## config.mk

```make
export PLATFORM = asap7
export DESIGN_NAME = lfsr_stream_gen
export DESIGN_NICKNAME = d
export VERILOG_FILES = /design/src/rtl/lfsr_stream_gen.sv
export SDC_FILE = /design/constraint.sdc
export NUM_CORES = 1
export LEC_CHECK = 0
export ABC_AREA = 1
export BUFFER_PORTS_ARGS = -buffer_cell BUFx4_ASAP7_75t_R
export CORE_MARGIN = 1.2
export CORE_UTILIZATION = 48
export CORNER = TC
export CTS_BUF_LIST = BUFx2_ASAP7_75t_R
export DETAILED_ROUTE_END_ITERATION = 16
export GPL_TIMING_DRIVEN = 0
export HOLD_SLACK_MARGIN = 3.0
export PLACE_DENSITY = 0.81
export SETUP_SLACK_MARGIN = 30.0
export SLEW_MARGIN = 0
export SYNTH_ARGS = -nofsm -noshare
export SYNTH_HDL_FRONTEND = slang
export SYNTH_SLANG_ARGS = --single-unit
```

## constraint.sdc

```tcl
# times in ps, capacitances in fF
create_clock -name clk -period 310 [get_ports clk]
set_input_delay 46.5 -clock clk [delete_from_list [all_inputs] [get_ports clk]]
set_output_delay 46.5 -clock clk [all_outputs]
set_load 0.5 [all_outputs]
```

## src/rtl/lfsr_stream_gen.sv

```systemverilog
// W-bit LFSR sequence generator with Fibonacci/Galois feedback, seed load with
// all-zero lock-up recovery, and a valid/ready burst engine.
module lfsr_stream_gen #(
   parameter int unsigned   W      = 5,
   parameter logic [W-1:0]  TAPS_F = 5'b10100,
   parameter logic [W-1:0]  TAPS_G = 5'b00101,
   parameter logic [W-1:0]  SEED   = {W{1'b1}},
   parameter int unsigned   CW     = 8
) (
   input  logic          clk,
   input  logic          rst,
   input  logic          load,
   input  logic [W-1:0]  seed_in,
   input  logic          mode,
   input  logic          start,
   input  logic [CW-1:0] len,
   input  logic          out_ready,
   output logic          out_valid,
   output logic [W-1:0]  out_data,
   output logic          out_bit,
   output logic          busy,
   output logic          done,
   output logic          lockup,
   output logic          wrap
);

   localparam logic ST_IDLE = 1'b0;
   localparam logic ST_RUN  = 1'b1;

   logic          fsm_q,    fsm_d;
   logic [W-1:0]  state_q,  state_d;
   logic [W-1:0]  ref_q,    ref_d;
   logic          mode_q,   mode_d;
   logic [CW-1:0] rem_q,    rem_d;
   logic          done_q,   done_d;
   logic          wrap_q,   wrap_d;
   logic          lockup_q, lockup_d;

   logic [W-1:0]  next_fib;
   logic [W-1:0]  next_gal;
   logic [W-1:0]  next_state;

   always_comb begin
      next_fib   = {state_q[W-2:0], ^(state_q & TAPS_F)};
      next_gal   = {state_q[W-2:0], 1'b0} ^ ({W{state_q[W-1]}} & TAPS_G);
      next_state = mode_q ? next_gal : next_fib;
   end

   always_comb begin
      fsm_d    = fsm_q;
      state_d  = state_q;
      ref_d    = ref_q;
      mode_d   = mode_q;
      rem_d    = rem_q;
      done_d   = 1'b0;
      wrap_d   = 1'b0;
      lockup_d = lockup_q;

      case (fsm_q)
         ST_IDLE: begin
            // load takes priority over start; a zero seed would lock the LFSR
            if (load) begin
               if (seed_in == '0) begin
                  state_d  = SEED;
                  ref_d    = SEED;
                  lockup_d = 1'b1;
               end else begin
                  state_d  = seed_in;
                  ref_d    = seed_in;
                  lockup_d = 1'b0;
               end
            end else if (start && (len != '0)) begin
               mode_d = mode;
               rem_d  = len;
               fsm_d  = ST_RUN;
            end
         end
         ST_RUN: begin
            if (out_ready) begin
               state_d = next_state;
               rem_d   = rem_q - CW'(1);
               wrap_d  = (next_state == ref_q);
               if (rem_q == CW'(1)) begin
                  fsm_d  = ST_IDLE;
                  done_d = 1'b1;
               end
            end
         end
         default: fsm_d = ST_IDLE;
      endcase
   end

   always_ff @(posedge clk or posedge rst) begin
      if (rst) begin
         fsm_q    <= ST_IDLE;
         state_q  <= SEED;
         ref_q    <= SEED;
         mode_q   <= 1'b0;
         rem_q    <= '0;
         done_q   <= 1'b0;
         wrap_q   <= 1'b0;
         lockup_q <= 1'b0;
      end else begin
         fsm_q    <= fsm_d;
         state_q  <= state_d;
         ref_q    <= ref_d;
         mode_q   <= mode_d;
         rem_q    <= rem_d;
         done_q   <= done_d;
         wrap_q   <= wrap_d;
         lockup_q <= lockup_d;
      end
   end

   assign out_valid = (fsm_q == ST_RUN);
   assign busy      = (fsm_q == ST_RUN);
   assign out_data  = state_q;
   assign out_bit   = state_q[W-1];
   assign done      = done_q;
   assign lockup    = lockup_q;
   assign wrap      = wrap_q;

endmodule

```

==> results of run 1 <==
report_power, final:
| part | switching (mW) | internal [mW] | total (mW) | leakage, nW |
|---|---|---|---|---|
| clock network | 0.0268 | 0.0132 | 0.0400 | 0.273 |
| registers | 0.0409 | 0.137 | 0.178 | 3.96 |
| logic | 0.132 | 0.163 | 0.295 | 15.9 |
| total | 0.200 | 0.313 | 0.513 | 20.1 |
path summary, 6_finish.rpt:
check                                          start  cells after the start  slack, ps                 endpoint
worst min-delay path                            mode                      2         18       mode_q$_DFFE_PP0P_
worst max-delay path                  busy$_DFF_PP0_                      4         45                out_valid
min in group asynchronous                        rst                      2         53           wrap$_DFF_PP0_
max in group asynchronous                        rst                      2        166  out_data[3]$_DFFE_PP1P_
worst max register to register        busy$_DFF_PP0_                      7         50  out_data[4]$_DFFE_PP1P_
worst min register to register  rem_q[3]$_DFFE_PP0P_                      1         63     rem_q[3]$_DFFE_PP0P_
area by class of cell:
cell class | instances | area (µm²)
Sequential cell | 23 | 8.72
Tie cell | 23 | 1.01
Multi-Input combinational cell | 116 | 11.9
Tap cell | 48 | 1.40
Buffer | 7 | 0.627
Clock buffer | 4 | 0.292
Inverter | 27 | 1.24
Fill cell | 255 | 15.7
Timing Repair Buffer | 32 | 3.21
sequential cells by signal, summed over array words and instances (netlist names):
register  count
ref_q         5
done          1
lockup        1
wrap          1
rem_q         8
out_data      5
busy          1
mode_q        1
layout by cell type, fill, tap and decap left out, drive strengths merged:
cell type,count
BUF,43
INV,27
NOR2,25
DFFASRHQN,23
TIEHI,23
AO21,20
OAI21,16
NAND2,14
AOI21,9
AND2,9
XNOR2,5
OA21,5
AND4,3
XOR2,3
AND3,2
NAND3,1
OR4,1
NOR3,1
AOI211,1
AOI22,1
per-stage QoR:
stage          hold slack, ps  cells  cell area (µm²)  power [mW]  util (%)
2_1_floorplan            54.4    196             23.5       0.417         -
3_3_place_gp             63.7    272             27.7       0.468      62.9
3_5_place_dp             65.6    272             27.7       0.470      62.9
4_1_cts                  17.6    277             28.2       0.511      63.9
5_1_grt                  14.5    280             28.4       0.536      64.5
6_report                 18.2    280             28.4       0.513      64.5
metal layers:
metal	global-route usage, %	vias up	part of all wire, %
M7	0	-	0
M6	0	0	0
M5	3.07	0	5.4
M4	1.74	22	7.7
M3	11.0	77	46
M2	14.3	889	41
M1	-	645	-
logic make-up after synthesis:
family                 after synthesis  share of synthesized area (%)
other                                1                          0.194
AND/OR/NAND/NOR                     56                           22.9
XOR/XNOR                             8                           5.70
flip-flops                          23                           38.7
AO/OA/AOI/OAI                       52                           24.4
buffers and inverters               34                           8.09
timing repair:
action,4_1_cts,5_1_grt
setup buffers,1,3
pin swaps,0,0
resized for setup,2,0
hold buffers,0,0
setup endpoints to repair,2,1
==> summary.txt, run 1 <==
Status
  – Status: completed

STA
  – Slew margin rel.: around 30%
  – Slew Viols, Final: 0
  – Least-Margin Pin Slew: around 220 ps
  – Max Freq: 3780 MHz
  – Final hold violation count: 0
  – Final period utilization: 85.3%
  – RSZ-0062 raised after global routing: no
  – Tmin final: ~260 ps
  – Final clock skew: roughly 3.8 ps
  – Sum of negative setup slack: 0 ps
  – Final setup fails: 0
  – Setup WS post-layout: 45.5 ps

Route
  – Initial DRC count: 24
  – DR pass1 iterations: 3
  – M4 Routed Length: 31 µm
  – M3 WL post-DR: around 190 µm
  – Wl on M2: between 150 and 200 µm
  – DR vias: roughly 1600
  – Residual DRC: 0
  – Final wirelength: around 410 µm
  – Drt wl/cell: between 1 and 1.5 µm
  – Via density: just under 6
  – Antenna-violating nets left: 0

Setup path
  – CP Launch Type: flop
  – CP required: about 260 ps
  – Worst path slowest cell: DFFASRHQNx1
  – Worst path max stage delay: between 70 and 80 ps
  – Crit end category: output port
  – Critical path class: flop to output port
  – Worst-path maximum fanout: 11
  – Family with the most delay on the worst path: buffers and inverters
  – Worst path cell trace: INVx3 -> BUFx4f -> BUFx2 -> BUFx4
  – Buffers & Inverters on Critical Path: 4
  – Data arrival, critical path: roughly 220 ps

Synth
  – Mean post-synth cell area: between 0.1 and 0.15 µm²
  – Area leader, netlist: DFFASRHQNx1
  – Syn. warnings: 1
  – #FFs+latches synth: 23
  – Post-synth top cells: 25 x NOR2x1, 24 x INVx1, 23 x DFFASRHQNx1
  – Post-Syn Area: roughly 23 µm²
  – Async set-or-reset flop fraction in the synthesized netlist: 100%
  – Area share of the largest cell type after synthesis: just under 40%
  – Most common cell in the synthesized netlist: NOR2x1
  – Synth cell types: 24
  – Synthesized instance count: between 150 and 200
  – Top_reg_cell synth: DFFASRHQNx1
  – Register area share after synthesis: 38.7%
  – Area contributors post-synth: DFFASRHQNx1 39%, NOR2x1 9.7%, OAI21x1 8.3%

Floorplan
  – FP Rows: 24
  – Core area: 44.1 µm²
  – I/O Pins: 30
  – Die area: 85.6 µm²
  – Starting Density: between 50% and 60%
  – Die Y: between 9 and 10 µm
  – Horiz. Die Dim: 9.25 µm

Worst hold path
  – Worst hold path class: input port to flop

Global route
  – First-pass GRT wire length: roughly 690 µm
  – Total gr overflow: 0
  – GRT Overall Usage: between 6 and 7%
  – Largest net degree at the start of global routing: 24
  – Number of global-route vias before repair: about 1600

Clock tree
  – Clk slew on worst S/H paths: roughly 39 ps
  – CTS tree: done
  – # clock sinks: 23
  – Num CTS Buffers: 3
  – CTS root buf: BUFx2
  – CTS Buffer Depth: 2
  – Worst-Skew Late Latency: 49 ps
  – Htree depth: 1

Placement
  – I/O Buffers: 28
  – Pre-CTS WS: around 56 ps
  – Routability Congestion: between 0.4 and 0.5
  – Detailed Place HPWL: 321 µm

Final layout
  – Share of cells above drive strength 1: between 20% and 30%
  – Fin nets: approximately 250
  – Area grow syn2layout: 26.2%
  – Ant. Diodes: 0

Power and ir drop
  – Peak supply drop: 0.00291 V
  – Pwr/cell area: about 18000 nW/µm²
  – P_leak: between 20 and 25 nW

Flow run
  – Max_cap viols: 0
No activity file was read; power rests on OpenSTA's default activity.
==> run 2: changes to the inputs <==
--- a/config.mk
+++ b/config.mk
@@ -15,6 +15,7 @@
 export GPL_TIMING_DRIVEN = 0
 export HOLD_SLACK_MARGIN = 3.0
 export PLACE_DENSITY = 0.81
+export REMOVE_ABC_BUFFERS = 1
 export SETUP_SLACK_MARGIN = 30.0
 export SLEW_MARGIN = 0
 export SYNTH_ARGS = -nofsm -noshare
==> summary.txt, run 2 (synthesized netlist as in run 1, its figures left out) <==
Setup path
  – CP Launch Type: flop
  – Most numerous cell on the critical path: AO21x1
  – R2R Path End: out_data[4]$_DFFE_PP1P_
  – Levels on crit path: 5
  – Worst path slowest cell: DFFASRHQNx1
  – Family with the most delay on the worst path: simple AND/OR/NAND/NOR gates
  – Crit end category: flop
  – Data arrival, critical path: between 200 and 300 ps
  – R2R Setup Slk: 40 ps
  – CP required: about 340 ps
  – Worst path max stage delay: ~86 ps
  – Origin of the critical flop-to-flop path: busy$_DFF_PP0_
  – Buffers & Inverters on Critical Path: 0
  – Worst-path maximum fanout: 15
  – Critical path class: flop to flop
  – Cell count of the worst reg-to-reg path: 5
  – Worst path cell trace: AND2x2 -> NOR2x2 -> AO21x1 -> AO21x1 -> OAI21x1

STA
  – WHS: around 17 ps
  – Final hold violation count: 0
  – Final setup fails: 0
  – Slew Viols, Final: 0
  – Least-Margin Pin Slew: around 220 ps
  – Final period utilization: 87.2%
  – RSZ-0062 raised after global routing: no
  – Max Freq: 3700 MHz
  – Final clock skew: about 4.7 ps
  – Tmin final: roughly 270 ps
  – Slew margin rel.: between 30% and 40%
  – Sum of negative setup slack: 0 ps

Route
  – Initial DRC count: 32
  – Residual DRC: 0
  – Via density: 5.74
  – Final wirelength: between 300 and 400 µm
  – Antenna-violating nets left: 0
  – DR vias: between 1500 and 2000
  – Drt wl/cell: between 1 and 1.5 µm
  – DR pass1 iterations: 3

Final layout
  – Commonest non-fill, non-tap cell in the layout: BUFx4
  – Share of cells above drive strength 1: 28.2%
  – Ant. Diodes: 0
  – Largest register FFs: 8
  – Fin nets: ~250
  – Fill cell count: ~250
  – Register area: a little under 9 µm²
  – Finished Layout Cells: between 200 and 300
  – Area grow syn2layout: 25.0%
  – Footprint of the multi-input gates: 12.0 µm²
  – Commonest cells after routing, fill and taps aside: 29 x BUFx4, 24 x NOR2x1, 24 x INVx1, 23 x DFFASRHQNx1, 23 x TIEHIx1
  – Largest Register: rem_q

Global route
  – Total gr overflow: 0
  – Busiest metal layer after global routing: M2
  – Number of global-route vias before repair: ~1500
  – Largest net degree at the start of global routing: 24
  – GRT Overall Usage: under 10%
  – GR Layer Usage M4: approximately 1.1%
  – Grt M2 use: a little over an eighth
  – First-pass GRT wire length: 668 µm
  – Grt M3 use: between 10% and 20%

Clock tree
  – CTS tree: done
  – Worst-Skew Late Latency: about 49 ps
  – # clock sinks: 23
  – Htree depth: 1
  – Num CTS Buffers: 3
  – Hold-fix buffers, CTS: 0
  – CTS Buffer Depth: 2
  – Clk slew on worst S/H paths: between 40 and 50 ps
  – CTS root buf: BUFx2

Power and ir drop
  – Psw: 198 µW
  – Pwr/cell area: between 15000 and 20000 nW/µm²
  – Internal power: just over 300 µW
  – Comb pwr share: a little under three fifths
  – Peak supply drop: around 0.0034 V
  – Flop pwr share: a little over a third
  – Sw Share: approximately two fifths
  – P_leak: a little under 20 nW
  – Clock power frac: between 7 and 8%

Floorplan
  – I/O Pins: 30
  – Core area: around 44 µm²
  – Starting Density: 51.1%
  – Die Y: between 9 and 10 µm
  – Die area: about 86 µm²
  – FP Rows: 24
  – Horiz. Die Dim: between 9 and 10 µm

Worst hold path
  – Worst Hold End: mode_q$_DFFE_PP0P_
  – Hold Crit Start: mode
  – Worst hold path class: input port to flop
  – Worst hold path cell count: 2

Placement
  – I/O Buffers: 29
  – Cells after DPL: about 270
  – Routability Congestion: 0.484
  – Detailed Place HPWL: about 300 µm

Status
  – Status: completed

Flow run
  – Max_cap viols: 0
==> run 2: through the flow <==
step | worst slack (ps) | instance area [µm²] | utilization [%] | power [mW]
global route | 30.8 | 28.2 | 63.9 | 0.529
CTS | 27.6 | 27.7 | 62.8 | 0.502
global placement | -33.4 | 27.3 | 61.8 | 0.461
floorplan | 1.77 | 22.9 | - | 0.411
finish | 39.7 | 28.2 | 63.9 | 0.505
detailed placement | -32.3 | 27.3 | 61.8 | 0.464
==> run 2: how the worst max path moves through the flow <==
stage	from	end
6_report	busy$_DFF_PP0_	out_data[4]$_DFFE_PP1P_
5_1_grt	busy$_DFF_PP0_	out_data[4]$_DFFE_PP1P_
4_1_cts	busy$_DFF_PP0_	rem_q[0]$_DFFE_PP0P_
3_5_place_dp	busy$_DFF_PP0_	rem_q[0]$_DFFE_PP0P_
3_3_place_gp	busy$_DFF_PP0_	rem_q[0]$_DFFE_PP0P_
2_1_floorplan	busy$_DFF_PP0_	out_data[4]$_DFFE_PP1P_
==> run 2: final cells by class <==
class                           instances  share of cell area (%)
Multi-Input combinational cell        116                    42.6
Inverter                               27                    4.45
Sequential cell                        23                    31.0
Clock inverter                          1                   0.207
Tap cell                               48                    4.97
Tie cell                               23                    3.57
Clock buffer                            3                   0.776
Timing Repair Buffer                   34                    12.5
==> run 2: per-layer routing <==
| layer | vias to the layer above | wire length, µm | share of wire, % |
|---|---|---|---|
| M7 | - | 0 | 0 |
| M6 | 0 | 0 | 0 |
| M5 | 0 | 28 | 7.3 |
| M4 | 25 | 24 | 6.2 |
| M3 | 75 | 183 | 47 |
| M2 | 843 | 149 | 39 |
| M1 | 635 | - | - |
==> run 2: power groups by stage <==
stage / Clock, mW / Combinational [mW] / Sequential, mW
final: 0.0378 / 0.289 / 0.178
after global routing: 0.0410 / 0.306 / 0.182
after CTS: 0.0387 / 0.284 / 0.179
after detailed placement: 0 / 0.279 / 0.185
after global placement: 0 / 0.277 / 0.184
after floorplan: 0 / 0.231 / 0.179
==> run 2: what timing repair did <==
item | in CTS | in global routing
setup buffers | 1 | 4
gates resized for setup | 2 | 0
pin swaps | 0 | 0
endpoints found under the setup margin | 16 | 8
cloned | 0 | 0
==> run 3: changes to the inputs <==
--- a/config.mk
+++ b/config.mk
@@ -7,6 +7,7 @@
 export LEC_CHECK = 0
 export ABC_AREA = 1
 export BUFFER_PORTS_ARGS = -buffer_cell BUFx4_ASAP7_75t_R
+export CORE_ASPECT_RATIO = 1.25
 export CORE_MARGIN = 1.2
 export CORE_UTILIZATION = 48
 export CORNER = TC
==> summary.txt, run 3 (synthesized netlist as in run 1, its figures left out) <==
Global route
  – Number of global-route vias before repair: ~1500
  – Largest net degree at the start of global routing: 24
  – First-pass GRT wire length: between 600 and 700 µm
  – Total gr overflow: 0
  – GRT Overall Usage: under 10%

STA
  – Final period utilization: between 80% and 90%
  – Final clock skew: around 4.4 ps
  – Max Freq: roughly 3700 MHz
  – WHS: between 15 and 20 ps
  – Slew Viols, Final: 0
  – Final hold violation count: 0
  – Slew margin rel.: a little over a quarter
  – Least-Margin Pin Slew: ~230 ps
  – Setup WS post-layout: 38.4 ps
  – Sum of negative setup slack: 0 ps
  – RSZ-0062 raised after global routing: no
  – Tmin final: approximately 270 ps
  – Final setup fails: 0

Floorplan
  – Die Y: 10.1 µm
  – I/O Pins: 30
  – Horiz. Die Dim: 8.53 µm
  – Die area: ~86 µm²
  – Core area: 44.1 µm²
  – Starting Density: between 50% and 60%
  – FP Rows: 27

Clock tree
  – CTS Buffer Depth: 2
  – Htree depth: 1
  – # clock sinks: 23
  – Hold-fix buffers, CTS: 0
  – CTS root buf: BUFx2
  – Worst-Skew Late Latency: slightly below 50 ps
  – Num CTS Buffers: 3
  – CTS tree: done
  – Clk slew on worst S/H paths: 40 ps

Setup path
  – Origin of the critical flop-to-flop path: busy$_DFF_PP0_
  – Worst setup startpoint: busy$_DFF_PP0_
  – Critical path class: flop to flop
  – Data arrival, critical path: a little over 300 ps
  – CP required: ~340 ps
  – CP Launch Type: flop
  – Crit end category: flop
  – Worst-path maximum fanout: 19

Power and ir drop
  – Clock power frac: 7.5%
  – Flop pwr share: 34.9%
  – P_leak: 19.7 nW
  – Sw Share: roughly two fifths
  – Internal power: 310 µW
  – Comb pwr share: ~58%
  – Pwr/cell area: ~18000 nW/µm²
  – Total power: a little over 500 µW
  – Psw: between 200 and 250 µW
  – Peak supply drop: roughly 0.0032 V

Final layout
  – Design Area, Final: around 29 µm²
  – Area grow syn2layout: 27.2%
  – Finished Layout Cells: 285
  – Fill cell count: around 250
  – Largest register FFs: 8
  – Ant. Diodes: 0
  – Fin nets: approximately 250
  – Commonest cells after routing, fill and taps aside: 29 x BUFx4, 24 x NOR2x1, 24 x INVx1, 23 x DFFASRHQNx1, 23 x TIEHIx1
  – Util after Layout: between 60 and 70%
  – Commonest non-fill, non-tap cell in the layout: BUFx4
  – Largest Register: rem_q
  – Share of cells above drive strength 1: approximately 29%

Placement
  – Detailed Place HPWL: about 310 µm
  – Cells after DPL: 272
  – I/O Buffers: 29
  – Pre-CTS WS: -36.8 ps
  – Placed instance area: between 20 and 30 µm²
  – Routability Congestion: between 0.4 and 0.5

Worst hold path
  – Hold Crit Start: mode
  – Worst hold path class: input port to flop

Route
  – Via density: around 5.8
  – Final wirelength: about 420 µm
  – Initial DRC count: 34
  – DR vias: between 1500 and 2000
  – Drt wl/cell: 1.47 µm
  – Antenna-violating nets left: 0
  – Residual DRC: 0
  – DR pass1 iterations: 2

Status
  – Status: completed

Flow run
  – Max_cap viols: 0
run 3: cell type report:
| class | instances | area (µm²) | area share [%] |
|---|---|---|---|
| well taps | 54 | 1.57 | 5.50 |
| clock buffers | 3 | 0.219 | 0.763 |
| tie cells | 23 | 1.01 | 3.51 |
| inverters | 27 | 1.24 | 4.33 |
| clock inverters | 1 | 0.0583 | 0.204 |
| flip-flops and latches | 23 | 8.72 | 30.4 |
| multi-input cells | 117 | 12.1 | 42.3 |
| repair buffers | 37 | 3.72 | 13.0 |
run 3: timing repair:
action | 4_1_cts | 5_1_grt
gates cloned | 0 | 1
pin swaps | 0 | 1
setup buffers | 3 | 5
setup endpoints to repair | 16 | 8
gates resized for setup | 1 | 0
run 3: worst paths after layout:
path / end / slack, ps / depth (start not counted)
max: rem_q[3]$_DFFE_PP0P_ / 38 / 6
min: mode_q$_DFFE_PP0P_ / 18 / 2
max reg2reg: rem_q[3]$_DFFE_PP0P_ / 38 / 6
min reg2reg: rem_q[3]$_DFFE_PP0P_ / 62 / 1
max in group asynchronous: out_data[1]$_DFFE_PP1P_ / 163 / 2
min in group asynchronous: rem_q[5]$_DFFE_PP0P_ / 53 / 2
run 3: layer usage:
metal | track usage (%) | wire length, µm | up-vias
M1 | - | - | 645
M2 | 13.1 | 145 | 898
M3 | 13.2 | 215 | 83
M4 | 2.39 | 44 | 13
M5 | 2.09 | 12 | 0
M6 | 0 | 0 | 0
M7 | 0 | 0 | -
run 3: worst max-delay path: stages, from the launching register on:
cell and delay, ps:
DFFASRHQNx1 79, INVx3 36, AND2x4 37, INVx2 16, OAI21x1 34, BUFx3 32
OAI21x1 11
run 3: power groups by stage:
stage	sequential [mW]	combinational, mW	clock, mW
2_1_floorplan	0.179	0.231	0
3_3_place_gp	0.185	0.277	0
3_5_place_dp	0.185	0.279	0
4_1_cts	0.179	0.288	0.0387
5_1_grt	0.181	0.311	0.0415
6_report	0.179	0.295	0.0384
